===== config.mk =====
export PLATFORM = ihp-sg13g2
export DESIGN_NAME = uart_tx_seq
export DESIGN_NICKNAME = d
export VERILOG_FILES = /design/src/rtl/uart_tx_seq.sv
export SDC_FILE = /design/constraint.sdc
export NUM_CORES = 1
export LEC_CHECK = 0
export ABC_AREA = 0
export BUFFER_PORTS_ARGS = -buffer_cell sg13g2_buf_2
export CAP_MARGIN = 20
export CORE_UTILIZATION = 54
export CTS_CLUSTER_DIAMETER = 30
export DETAILED_ROUTE_END_ITERATION = 8
export PLACE_DENSITY = 0.87
export SLEW_MARGIN = 20
export SYNTH_ARGS = -nofsm -noshare
export SYNTH_HDL_FRONTEND = slang
export SYNTH_SLANG_ARGS = --single-unit

===== constraint.sdc =====
create_clock -name pclk -period 3.3 [get_ports pclk]
set_input_delay 0.165 -clock pclk [delete_from_list [all_inputs] [get_ports pclk]]
set_output_delay 0.165 -clock pclk [all_outputs]
set_load 0.02 [all_outputs]

===== src/rtl/uart_tx_seq.sv =====
// uart_tx_seq: APB master that configures a UART (five register writes) and
// then streams bytes into its DATA register, polling STATUS for FIFO space.
module uart_tx_seq #(
  parameter logic [31:0] BASE_ADDR = 32'h0000_0000,
  parameter int unsigned POLL_GAP  = 4
) (
  input  logic        pclk,
  input  logic        prst_n,
  input  logic        start,
  input  logic        stop,
  input  logic [6:0]  cfg_con,
  input  logic [2:0]  cfg_se,
  input  logic [7:0]  cfg_brg,
  input  logic [4:0]  cfg_ie,
  input  logic        tx_valid,
  input  logic [7:0]  tx_data,
  output logic        tx_ready,
  output logic        m_psel,
  output logic        m_penable,
  output logic        m_pwrite,
  output logic [31:0] m_paddr,
  output logic [31:0] m_pwdata,
  input  logic [31:0] m_prdata,
  output logic        cfg_done,
  output logic        busy,
  output logic [15:0] byte_cnt
);

  localparam int unsigned AW = 32;
  localparam int unsigned CW = 16;
  localparam logic [AW-1:0] OFF_CON    = 32'h0000_0000;
  localparam logic [AW-1:0] OFF_SE     = 32'h0000_0004;
  localparam logic [AW-1:0] OFF_BRG    = 32'h0000_0008;
  localparam logic [AW-1:0] OFF_DATA   = 32'h0000_000C;
  localparam logic [AW-1:0] OFF_IE     = 32'h0000_0010;
  localparam logic [2:0]    LAST_STEP  = 3'd4;
  localparam int unsigned   TXNF_BIT   = 5;

  typedef enum logic [3:0] {
    S_IDLE, S_CFG_SETUP, S_CFG_ACCESS, S_RUN, S_POLL_SETUP,
    S_POLL_ACCESS, S_GAP, S_WR_SETUP, S_WR_ACCESS
  } state_t;

  state_t        state_q, state_d;
  logic [2:0]    step_q, step_d;
  logic [7:0]    gap_q, gap_d;
  logic [CW-1:0] byte_cnt_q, byte_cnt_d;
  logic [6:0]    con_q, con_d;
  logic [2:0]    se_q, se_d;
  logic [7:0]    brg_q, brg_d;
  logic [4:0]    ie_q, ie_d;
  logic          stop_pend_q, stop_pend_d;
  logic          psel_q, psel_d, penable_q, penable_d, pwrite_q, pwrite_d;
  logic [AW-1:0] paddr_q, paddr_d, pwdata_q, pwdata_d;
  logic          tx_ready_q, tx_ready_d, cfg_done_q, cfg_done_d, busy_q, busy_d;
  logic          prdata_unused;

  assign prdata_unused = ^{m_prdata[31:TXNF_BIT+1], m_prdata[TXNF_BIT-1:0]};

  // State and registered outputs
  always_ff @(posedge pclk or negedge prst_n) begin
    if (!prst_n) begin
      state_q     <= S_IDLE;
      step_q      <= '0;
      gap_q       <= '0;
      byte_cnt_q  <= '0;
      con_q       <= '0;
      se_q        <= '0;
      brg_q       <= '0;
      ie_q        <= '0;
      stop_pend_q <= 1'b0;
      psel_q      <= 1'b0;
      penable_q   <= 1'b0;
      pwrite_q    <= 1'b0;
      paddr_q     <= '0;
      pwdata_q    <= '0;
      tx_ready_q  <= 1'b0;
      cfg_done_q  <= 1'b0;
      busy_q      <= 1'b0;
    end else begin
      state_q     <= state_d;
      step_q      <= step_d;
      gap_q       <= gap_d;
      byte_cnt_q  <= byte_cnt_d;
      con_q       <= con_d;
      se_q        <= se_d;
      brg_q       <= brg_d;
      ie_q        <= ie_d;
      stop_pend_q <= stop_pend_d;
      psel_q      <= psel_d;
      penable_q   <= penable_d;
      pwrite_q    <= pwrite_d;
      paddr_q     <= paddr_d;
      pwdata_q    <= pwdata_d;
      tx_ready_q  <= tx_ready_d;
      cfg_done_q  <= cfg_done_d;
      busy_q      <= busy_d;
    end
  end

  // Next state; a stop seen in a SETUP phase is remembered until its ACCESS ends
  always_comb begin
    state_d     = state_q;
    step_d      = step_q;
    gap_d       = gap_q;
    byte_cnt_d  = byte_cnt_q;
    con_d       = con_q;
    se_d        = se_q;
    brg_d       = brg_q;
    ie_d        = ie_q;
    stop_pend_d = stop_pend_q;
    case (state_q)
      S_IDLE: begin
        stop_pend_d = 1'b0;
        if (start) begin
          state_d    = S_CFG_SETUP;
          step_d     = '0;
          byte_cnt_d = '0;
          con_d      = cfg_con;
          se_d       = cfg_se;
          brg_d      = cfg_brg;
          ie_d       = cfg_ie;
        end
      end
      S_CFG_SETUP: begin
        state_d = S_CFG_ACCESS;
        if (stop) stop_pend_d = 1'b1;
      end
      S_CFG_ACCESS: begin
        stop_pend_d = 1'b0;
        if (stop || stop_pend_q) begin
          state_d = S_IDLE;
          step_d  = '0;
        end else if (step_q == LAST_STEP) begin
          state_d = S_RUN;
          step_d  = '0;
        end else begin
          state_d = S_CFG_SETUP;
          step_d  = step_q + 3'd1;
        end
      end
      S_RUN: begin
        if (stop)          state_d = S_IDLE;
        else if (tx_valid) state_d = S_POLL_SETUP;
      end
      S_POLL_SETUP: begin
        state_d = S_POLL_ACCESS;
        if (stop) stop_pend_d = 1'b1;
      end
      S_POLL_ACCESS: begin
        stop_pend_d = 1'b0;
        if (stop || stop_pend_q)    state_d = S_IDLE;
        else if (!tx_valid)         state_d = S_RUN;
        else if (m_prdata[TXNF_BIT]) state_d = S_WR_SETUP;
        else begin
          state_d = S_GAP;
          gap_d   = 8'(POLL_GAP);
        end
      end
      S_GAP: begin
        if (stop || !tx_valid) begin
          state_d = stop ? S_IDLE : S_RUN;
          gap_d   = '0;
        end else if (gap_q <= 8'd1) begin
          state_d = S_POLL_SETUP;
          gap_d   = '0;
        end else begin
          gap_d   = gap_q - 8'd1;
        end
      end
      S_WR_SETUP: begin
        state_d = S_WR_ACCESS;
        if (stop) stop_pend_d = 1'b1;
      end
      S_WR_ACCESS: begin
        stop_pend_d = 1'b0;
        byte_cnt_d  = byte_cnt_q + 16'd1;
        state_d     = (stop || stop_pend_q) ? S_IDLE : S_RUN;
      end
      default: state_d = S_IDLE;
    endcase
  end

  // Output decode from the upcoming state so outputs line up with state_q
  always_comb begin
    psel_d     = 1'b0;
    penable_d  = 1'b0;
    pwrite_d   = 1'b0;
    paddr_d    = '0;
    pwdata_d   = '0;
    tx_ready_d = 1'b0;
    cfg_done_d = 1'b0;
    busy_d     = (state_d != S_IDLE);
    case (state_d)
      S_CFG_SETUP, S_CFG_ACCESS: begin
        psel_d    = 1'b1;
        penable_d = (state_d == S_CFG_ACCESS);
        pwrite_d  = 1'b1;
        case (step_d)
          3'd0:    begin paddr_d = BASE_ADDR + OFF_SE;  pwdata_d = '0; end
          3'd1:    begin paddr_d = BASE_ADDR + OFF_BRG; pwdata_d = 32'(brg_d); end
          3'd2:    begin paddr_d = BASE_ADDR + OFF_CON; pwdata_d = 32'(con_d); end
          3'd3:    begin paddr_d = BASE_ADDR + OFF_IE;  pwdata_d = 32'(ie_d); end
          default: begin paddr_d = BASE_ADDR + OFF_SE;  pwdata_d = 32'(se_d); end
        endcase
      end
      S_POLL_SETUP, S_POLL_ACCESS: begin
        psel_d     = 1'b1;
        penable_d  = (state_d == S_POLL_ACCESS);
        paddr_d    = BASE_ADDR + OFF_SE;
        cfg_done_d = 1'b1;
      end
      S_WR_SETUP, S_WR_ACCESS: begin
        psel_d     = 1'b1;
        penable_d  = (state_d == S_WR_ACCESS);
        pwrite_d   = 1'b1;
        paddr_d    = BASE_ADDR + OFF_DATA;
        pwdata_d   = 32'(tx_data);
        tx_ready_d = (state_d == S_WR_ACCESS);
        cfg_done_d = 1'b1;
      end
      S_RUN, S_GAP: cfg_done_d = 1'b1;
      default: ;
    endcase
  end

  assign m_psel    = psel_q;
  assign m_penable = penable_q;
  assign m_pwrite  = pwrite_q;
  assign m_paddr   = paddr_q;
  assign m_pwdata  = pwdata_q;
  assign tx_ready  = tx_ready_q;
  assign cfg_done  = cfg_done_q;
  assign busy      = busy_q;
  assign byte_cnt  = byte_cnt_q;

endmodule


==> results of run 1 <==
## registers in the layout, indices dropped and copies added, names as in the netlist
signal,cells
con_q,7
byte_cnt,16
se_q,3
cfg_done,1
stop_pend_q,1
step_q,3
ie_q,5
brg_q,8
m_pwrite,1
m_paddr,3
busy,1
state_q,4
gap_q,8
m_psel,1
m_penable,1
m_pwdata,8
## final timing paths
kind,to,slack [ns]
worst max-delay path,m_pwdata[4],1.30
worst min-delay path,m_pwdata[7],0.02
worst max register to register,m_pwdata[4],1.30
worst min register to register,gap_q[7],0.28
max in group asynchronous,byte_cnt[13],2.13
min in group asynchronous,ie_q[0],0.39
## metrics by stage
| step | hold WS [ns] | util, % | total power, mW | instances | cell area [µm²] |
|---|---|---|---|---|---|
| 2_1_floorplan | 0.2569 | - | 2.201 | 439 | 7036 |
| 3_3_place_gp | 0.2677 | 60.05 | 2.332 | 465 | 7267 |
| 3_5_place_dp | 0.2731 | 60.05 | 2.366 | 465 | 7267 |
| 4_1_cts | 0.005427 | 63.69 | 2.985 | 491 | 7708 |
| 5_1_grt | 0.002410 | 64.36 | 3.134 | 496 | 7789 |
| 6_report | 0.01762 | 64.36 | 2.985 | 496 | 7789 |
## layout make-up
| type | count | share of cell area, % |
|---|---|---|
| inverters | 13 | 0.9085 |
| clock inverters | 9 | 0.6289 |
| tie cells | 53 | 4.938 |
| multi-input cells | 238 | 32.80 |
| repair buffers | 95 | 11.04 |
| flip-flops and latches | 71 | 44.65 |
| clock buffers | 17 | 5.031 |
## cell usage after synthesis
cell	count	area, µm²
and4_1	1	14.52
nor4_1	5	54.43
a221oi_1	2	29.03
buf_16	2	90.72
nand2b_2	1	14.52
buf_1	58	420.9
inv_1	13	70.76
nand3b_1	4	50.80
or2_1	6	54.43
buf_2	4	36.29
nand2_1	23	166.9
or3_1	1	12.70
a21oi_1	14	127.0
and3_1	3	38.10
nor3_1	6	54.43
nor2_1	36	261.3
and2_1	6	54.43
nor3_2	2	32.66
and3_2	1	12.70
xor2_1	10	145.2
mux2_1	29	526.2
o21ai_1	20	181.4
nand3_1	11	99.79
a22oi_1	14	151.9
nor4_2	1	21.77
nand4_1	2	21.77
a21o_1	7	88.91
nor2b_1	9	81.65
nor2b_2	2	25.40
tielo	1	7.258
dfrbpq_1	71	3478
nand2b_1	16	145.2
xnor2_1	6	87.09
## per-layer routing
metal | GRT usage (%) | vias up | wire length, µm
Metal2 | 21.62 | 1304 | 6906
Metal4 | 0.1516 | 2 | 518
Metal3 | 12.42 | 84 | 5577
Metal1 | - | 1475 | -
Metal5 | 0 | - | 23
## worst register-to-register path, stage delays in order, from the launching register on
cell and delay, ns:
dfrbpq_1 0.27, buf_1 0.18, nor2_1 0.11, and3_1 0.22, nor4_1 0.29, nor2_1 0.09
a22oi_1 0.29, buf_1 0.22, nor2_1 0.09, a21o_1 0.13
## power by group through the flow
stage	clock, mW	sequential, mW	combinational [mW]
finish	0.610	1.60	0.774
global route	0.664	1.62	0.850
CTS	0.621	1.60	0.761
detailed placement	0	1.61	0.756
global placement	0	1.60	0.728
floorplan	0	1.62	0.578
## kinds of logic after synthesis
group	Yosys count	synth area share (%)
multiplexers	29	7.903
flip-flops	71	52.24
AND/OR/NAND/NOR	136	18.28
XOR/XNOR	16	3.488
buffers and inverters	77	9.292
AO/OA/AOI/OAI	57	8.685
other	1	0.1090
==> results.json, run 1 <==
{
  "outcome": "complete, but fails checks",
  "violations": "fanout limit",
  "nWellTaps": 0,
  "nets": 557,
  "max_freq_ghz": 0.4995,
  "cap_violations": 0,
  "place_ws_ns": 1.357,
  "antenna_cells": 0,
  "hp-class": "input port to register",
  "layout_commonest_cell": "dfrbpq_1",
  "slew_viol_final": 0,
  "crit_start": "state_q[1]",
  "ys_seq_elements": 71,
  "p_clk_share_pct": 20.4,
  "antenna_left": 0,
  "seqPwrFrac_pct": 53.6,
  "post-cts-setup-buffers": 0,
  "ys_seq_area_share_pct": 52.24,
  "clock-root-buffer": "buf_4",
  "wl_per_cell_um": 26.26,
  "clock_latency_ns": 0.34,
  "gp_congestion": 0.5370,
  "cp_cell_sequence": "buf_1, nor2_1, and3_1, nor4_1, nor2_1, a22oi_1, buf_1, nor2_1, a21o_1",
  "ctsHoldBuffers": 0,
  "syn_to_final_growth_pct": 16.98,
  "sw_frac_of_total_pct": 25.13,
  "rsz0062_at_grt": "no",
  "cpPeakStageDelay_ns": 0.29,
  "finalHoldViolations": 0,
  "ios": 154,
  "num_vias": 2865,
  "critPathRequiredTime_ns": 3.52,
  "drtIter0Drc": 287,
  "cp_common_cell": "nor2_1",
  "drc_errors": 0,
  "die-area_um2": 21330,
  "regArea_um2": 3478,
  "p_int_mw": 2.235,
  "clock_skew_ns": 0.008064,
  "grt_pass1_wl_um": 19740,
  "cts_sinks": 71,
  "antenna_found_initial": 0,
  "slowest_stage": "nor4_1",
  "clk_path_buf_depth": 2,
  "n_fill_cell": 584,
  "multiInputGateArea_um2": 2555,
  "reg2reg_depth": 9,
  "ys_warn_count": 1,
  "maxSlewHeadroom_pct": 74.67,
  "wl_um": 13030,
  "period_share_pct": 60.66,
  "ys_types": 33,
  "crit_arrival_ns": 2.22,
  "synth_cells": 387,
  "final_layout_size_suffix_gt1_share_pct": 18.75,
  "worst_pin_slew_ns": 0.6351,
  "r2r-start": "state_q[1]",
  "switching_power_uw": 750.4,
  "cts.clk_slew.worst_paths_ns": 0.04,
  "syn_area_per_cell_um2": 17.21,
  "post-dp-hpwl_um": 9933,
  "htree_levels": 4,
  "die_h_um": 146.0,
  "synth_area_um2": 6659,
  "crit_type": "register to register",
  "hold_start": "tx_data[7]",
  "worstSetupStartpointType": "register",
  "coreArea_um2": 12100,
  "cts_tree": "done",
  "grt_pass1_vias": 2945,
  "grt_max_degree": 17,
  "dr.pass1.iters": 4,
  "holdPathStages": 3,
  "drv_fanout": 1,
  "critPathBufInv": 2,
  "pwr-share-comb_pct": 25.9,
  "crit_fanout": 8,
  "setup_tns_ns": 0,
  "final_cell_mix": "71 x dfrbpq_1, 69 x buf_2, 53 x tielo, 36 x nor2_1, 29 x mux2_1",
  "setup_violations": 0,
  "cts_resized": 0,
  "globalRouteTotalUtil_pct": 8.259,
  "die_x_um": 146.0,
  "numPortBuffers": 69,
  "setup_slack_ns": 1.298,
  "start_util_pct": 55.02,
  "rows": 29,
  "vias_per_cell": 5.776,
  "cp-end-kind": "register",
  "path_delay_family": "simple AND/OR/NAND/NOR gates",
  "p_per_area_nw_per_um2": 383.3,
  "ir_worst_vdd_mv": 6.454,
  "crit_cells": 9,
  "power.leakage_nw": 318.7,
  "cts_made_buffers": 17,
  "overflow": 0,
  "fin_crit_ns": 2.002
}
Power figures use the tool's default switching activity.
==> run 2, diff against run 1 <==
--- a/config.mk
+++ b/config.mk
@@ -8,10 +8,10 @@
 export ABC_AREA = 0
 export BUFFER_PORTS_ARGS = -buffer_cell sg13g2_buf_2
 export CAP_MARGIN = 20
-export CORE_UTILIZATION = 54
+export CORE_UTILIZATION = 50
 export CTS_CLUSTER_DIAMETER = 30
 export DETAILED_ROUTE_END_ITERATION = 8
-export PLACE_DENSITY = 0.87
+export PLACE_DENSITY = 0.81
 export SLEW_MARGIN = 20
 export SYNTH_ARGS = -nofsm -noshare
 export SYNTH_HDL_FRONTEND = slang
==> constraint.sdc (replaced) <==
create_clock -name pclk -period 1.95 [get_ports pclk]
set_input_delay 0.0975 -clock pclk [delete_from_list [all_inputs] [get_ports pclk]]
set_output_delay 0.0975 -clock pclk [all_outputs]
set_load 0.02 [all_outputs]
==> results.json, run 2 (synthesized netlist as in run 1, its figures left out) <==
{
  "outcome": "complete, but fails checks",
  "violations": "fanout limit",
  "die-area_um2": 22620,
  "clock_latency_ns": 0.33,
  "antenna_cells": 0,
  "power.leakage_nw": 357.8,
  "clock_skew_ns": 0.005231,
  "final_cell_mix": "71 x dfrbpq_1, 69 x buf_2, 53 x tielo, 36 x nor2_1, 32 x dlygate4sd3_1",
  "ios": 154,
  "hold_start": "stop",
  "crit_arrival_ns": 1.93,
  "setup_tns_ns": 0,
  "r2r-start": "state_q[1]",
  "htree_levels": 4,
  "clock-root-buffer": "buf_4",
  "finalPower_mw": 5.105,
  "post-dp-hpwl_um": 10470,
  "cts_resized": 0,
  "start_util_pct": 51.19,
  "hp-class": "input port to register",
  "coreArea_um2": 13010,
  "grt_pass1_vias": 3130,
  "worstSetupStartpointType": "register",
  "seqPwrFrac_pct": 52.9,
  "rsz0062_at_grt": "no",
  "drtIter0Drc": 222,
  "syn_to_final_growth_pct": 24.25,
  "maxSlewHeadroom_pct": 86.15,
  "setup_violations": 0,
  "globalRouteTotalUtil_pct": 8.199,
  "drc_errors": 0,
  "grt_pass1_wl_um": 20740,
  "fin_util_pct": 63.60,
  "die_h_um": 150.4,
  "p_int_mw": 3.819,
  "ir_worst_vdd_mv": 9.680,
  "numPortBuffers": 69,
  "n_fill_cell": 618,
  "gp_congestion": 0.5428,
  "finalHoldViolations": 0,
  "p_per_area_nw_per_um2": 617.0,
  "pwr-share-comb_pct": 27.0,
  "cts_sinks": 71,
  "overflow": 0,
  "timing.hold.ws_ns": 0.06822,
  "vias_per_cell": 5.760,
  "fin_crit_ns": 1.728,
  "crit_start": "state_q[1]",
  "cap_violations": 0,
  "period_share_pct": 88.62,
  "critPathRequiredTime_ns": 2.15,
  "sw_frac_of_total_pct": 25.18,
  "drv_fanout": 1,
  "nWellTaps": 0,
  "cts_made_buffers": 17,
  "grt_max_degree": 17,
  "worst_pin_slew_ns": 0.3473,
  "rows": 30,
  "switching_power_mw": 1.285,
  "nets": 590,
  "wl_per_cell_um": 25.95,
  "clk_path_buf_depth": 2,
  "layout_commonest_cell": "dfrbpq_1",
  "cp-end-kind": "register",
  "slew_viol_final": 0,
  "cts.clk_slew.worst_paths_ns": 0.03,
  "p_clk_share_pct": 20.1,
  "largest_reg_flops": 16,
  "antenna_found_initial": 0,
  "max_freq_ghz": 0.5787,
  "crit_type": "register to register",
  "cts_tree": "done",
  "antenna_left": 0,
  "num_vias": 3047,
  "die_x_um": 150.4,
  "wl_um": 13730,
  "dr.pass1.iters": 4,
  "final_layout_size_suffix_gt1_share_pct": 17.58,
  "crit_fanout": 5
}
run 2: cell types whose count changed in the layout (fill, tap and decap cells not counted):
cell | before | now
buf_1 | 21 | 27
dlygate4sd3_1 | 5 | 32
run 2: final timing paths:
check,to,slack [ns],depth (start not counted)
max,m_psel,0.22,9
min,stop_pend_q,0.07,4
max reg2reg,m_psel,0.22,9
min reg2reg,gap_q[7],0.28,1
max in group asynchronous,se_q[2],0.99,4
min in group asynchronous,con_q[5],0.39,2
run 2: final cells by class:
class                      instances  area, µm²  share of cell area (%)
clock buffer                      17      391.9                   4.737
clock inverter                     9      48.99                  0.5921
inverter                          13      70.76                  0.8553
multi-input combinational        238       2555                   30.88
sequential                        71       3478                   42.04
tie                               53      384.7                   4.649
timing repair buffer             128       1344                   16.25
run 2: timing repair:
| item | 4_1_cts | 5_1_grt |
|---|---|---|
| hold endpoints to repair | 31 | 3 |
| setup buffers | 0 | 0 |
| hold buffers | 31 | 1 |
run 2: power by group through the flow:
stage | sequential [mW] | clock (mW) | combinational (mW)
after floorplan | 2.75 | 0 | 0.978
after global placement | 2.70 | 0 | 1.26
after detailed placement | 2.72 | 0 | 1.31
after CTS | 2.70 | 1.04 | 1.36
after global routing | 2.73 | 1.11 | 1.51
final | 2.70 | 1.03 | 1.38
run 2: metal layers:
layer | vias to the layer above | routed length (µm) | GRT usage (%)
Metal3 | 89 | 5531 | 11.70
Metal5 | - | 16 | 0
Metal2 | 1412 | 7659 | 22.26
Metal1 | 1544 | - | -
Metal4 | 2 | 522 | 0.04077
run 2: worst max-delay path, cell delays in order (launching register included):
cell and delay [ns]:
dfrbpq_1 0.23, buf_1 0.16, buf_1 0.13, o21ai_1 0.09
and3_1 0.10, nor4_1 0.27, o21ai_1 0.17, a21oi_1 0.20
nand2b_1 0.17, nand3_1 0.09
run 2: per-stage QoR:
| stage | worst slack [ns] | instances | cell area (µm²) |
|---|---|---|---|
| floorplan | 0.4624 | 439 | 7036 |
| global placement | 0.3426 | 471 | 7310 |
| detailed placement | 0.2768 | 471 | 7310 |
| CTS | 0.2691 | 528 | 8257 |
| global route | 0.03935 | 529 | 8274 |
| finish | 0.2219 | 529 | 8274 |
==> run 3, diff against run 2 <==
--- a/config.mk
+++ b/config.mk
@@ -11,8 +11,9 @@
 export CORE_UTILIZATION = 50
 export CTS_CLUSTER_DIAMETER = 30
 export DETAILED_ROUTE_END_ITERATION = 8
+export GPL_ROUTABILITY_DRIVEN = 0
 export PLACE_DENSITY = 0.81
-export SLEW_MARGIN = 20
+export SETUP_SLACK_MARGIN = 0.5
 export SYNTH_ARGS = -nofsm -noshare
 export SYNTH_HDL_FRONTEND = slang
 export SYNTH_SLANG_ARGS = --single-unit
==> results.json, run 3 (synthesized netlist as in run 1, its figures left out) <==
{
  "crit_fanout": 6,
  "holdPathStages": 2,
  "grt_pass1_vias": 3152,
  "path_delay_family": "simple AND/OR/NAND/NOR gates",
  "r2r-start": "state_q[3]",
  "setup_violations": 0,
  "cts.clk_slew.worst_paths_ns": 0.03,
  "metal2Wirelength_um": 8007,
  "outcome": "complete, but fails checks",
  "wl_um": 14720,
  "wl_per_cell_um": 26.51,
  "grt_max_degree": 17,
  "drtIter0Drc": 251,
  "drc_errors": 0,
  "fin_crit_ns": 1.509,
  "power.leakage_nw": 348.7,
  "globalRouteTotalUtil_pct": 8.593,
  "max_freq_ghz": 0.6626,
  "rsz0062_at_grt": "yes",
  "cp_common_cell": "buf_1",
  "ios": 154,
  "antenna_left": 0,
  "grt_pass1_wl_um": 21560,
  "cp-end-kind": "register",
  "cts_made_buffers": 17,
  "p_clk_share_pct": 19.6,
  "vias_per_cell": 5.793,
  "numPortBuffers": 69,
  "die-area_um2": 22620,
  "maxSlewHeadroom_pct": 84.54,
  "start_util_pct": 51.19,
  "crit_type": "register to register",
  "p_int_mw": 3.932,
  "cts_tree": "done",
  "critPathRequiredTime_ns": 2.15,
  "violations": "fanout limit",
  "final_layout_size_suffix_gt1_share_pct": 22.70,
  "overflow": 0,
  "switching_power_mw": 1.360,
  "hp-class": "input port to register",
  "setup_slack_ns": 0.4407,
  "final_cell_mix": "76 x buf_2, 68 x dfrbpq_1, 53 x tielo, 41 x buf_1, 34 x nor2_1",
  "nets": 616,
  "sw_frac_of_total_pct": 25.70,
  "cap_violations": 0,
  "slowest_stage": "dfrbpq_2",
  "worstSetupStartpointType": "register",
  "htree_levels": 4,
  "stdcell_area_um2": 8631,
  "clk_path_buf_depth": 2,
  "syn_to_final_growth_pct": 29.62,
  "nWellTaps": 0,
  "min_to": "ie_q[0]",
  "drv_fanout": 1,
  "clock-root-buffer": "buf_4",
  "layout_commonest_cell": "buf_2",
  "p_per_area_nw_per_um2": 613.2,
  "rows": 30,
  "cts_sinks": 71,
  "reg2reg_depth": 10,
  "crit_arrival_ns": 1.71,
  "finalHoldViolations": 0,
  "antenna_found_initial": 0,
  "critPathBufInv": 3,
  "clock_skew_ns": 0.005076,
  "die_x_um": 150.4,
  "metal3_length_um": 5899,
  "ir_worst_vdd_mv": 7.257,
  "cp_cell_sequence": "buf_1, nor2b_2, buf_1, and3_1, nor4_2, o21ai_1, a21oi_2, nand2b_2, buf_1, nand3_1",
  "seqPwrFrac_pct": 51.4,
  "place_ws_ns": 0.2906,
  "rrSetupSlack_ns": 0.44,
  "slew_viol_final": 0,
  "period_share_pct": 77.40,
  "pwr-share-comb_pct": 29.0,
  "wl_metal4_um": 787,
  "dr.pass1.iters": 5,
  "worst_pin_slew_ns": 0.3877,
  "cpPeakStageDelay_ns": 0.23,
  "coreArea_um2": 13010,
  "antenna_cells": 0,
  "largest_reg_flops": 16,
  "clock_latency_ns": 0.33,
  "place_area_um2": 7339,
  "hold_start": "cfg_ie[0]",
  "timing.rr.end": "m_psel",
  "num_vias": 3215,
  "die_h_um": 150.4,
  "setup_tns_ns": 0,
  "post-dp-hpwl_um": 10170
}
## run 3: cell types whose count changed in the layout (fill, tap and decap cells not counted), moves of 3 or more
cell / delta
buf_4: +3
a21oi_2: +3
buf_1: +14
buf_2: +7
dfrbpq_1: -3
buf_8: +3
nor3_2: +3
nor3_1: -3
a21oi_1: -3
dfrbpq_2: +3
## run 3: worst max path at each step
stage	slack [ns]	startpoint	to	depth (start not counted)
floorplan	0.50	state_q[3]	byte_cnt[15]	8
global placement	0.32	state_q[1]	m_pwdata[1]	10
detailed placement	0.29	state_q[1]	m_pwdata[0]	10
CTS	0.49	state_q[1]	m_pwdata[0]	10
global route	0.33	state_q[3]	m_psel	10
finish	0.44	state_q[3]	m_psel	10
## run 3: what timing repair did
item	in CTS	in global routing
endpoints found under the hold margin	35	0
gates resized for setup	18	20
pin swaps	3	10
setup buffers	10	14
endpoints found under the setup margin	15	22
hold buffers	31	0
## run 3: metrics by stage
stage	total power, mW	std cells	hold slack [ns]	utilization [%]
after floorplan	3.725	439	0.1945	-
after global placement	3.976	474	0.2684	56.42
after detailed placement	4.028	474	0.2714	56.42
after CTS	5.187	541	-0.01751	64.94
after global routing	5.525	555	0.004428	66.35
final	5.293	555	0.03191	66.35
## run 3: cell type report
type / instances / area (µm²)
Clock buffer: 17 / 391.9
Clock inverter: 9 / 48.99
Fill cell: 562 / 4378
Inverter: 13 / 72.58
Multi-Input combinational cell: 238 / 2642
Sequential cell: 71 / 3484
Tie cell: 53 / 384.7
Timing Repair Buffer: 154 / 1608
## run 3: metal layers
metal / GRT usage (%) / share of wire [%]
Metal2: 23.01 / 54
Metal3: 12.18 / 40
Metal4: 0.4688 / 5.3
Metal5: 0 / 0.14
## run 3: power groups by stage
stage | Combinational (mW) | Sequential, mW | Clock, mW
finish | 1.54 | 2.72 | 1.04
global route | 1.66 | 2.75 | 1.11
detailed placement | 1.30 | 2.73 | 0
global placement | 1.26 | 2.72 | 0
floorplan | 0.978 | 2.75 | 0
CTS | 1.43 | 2.71 | 1.05
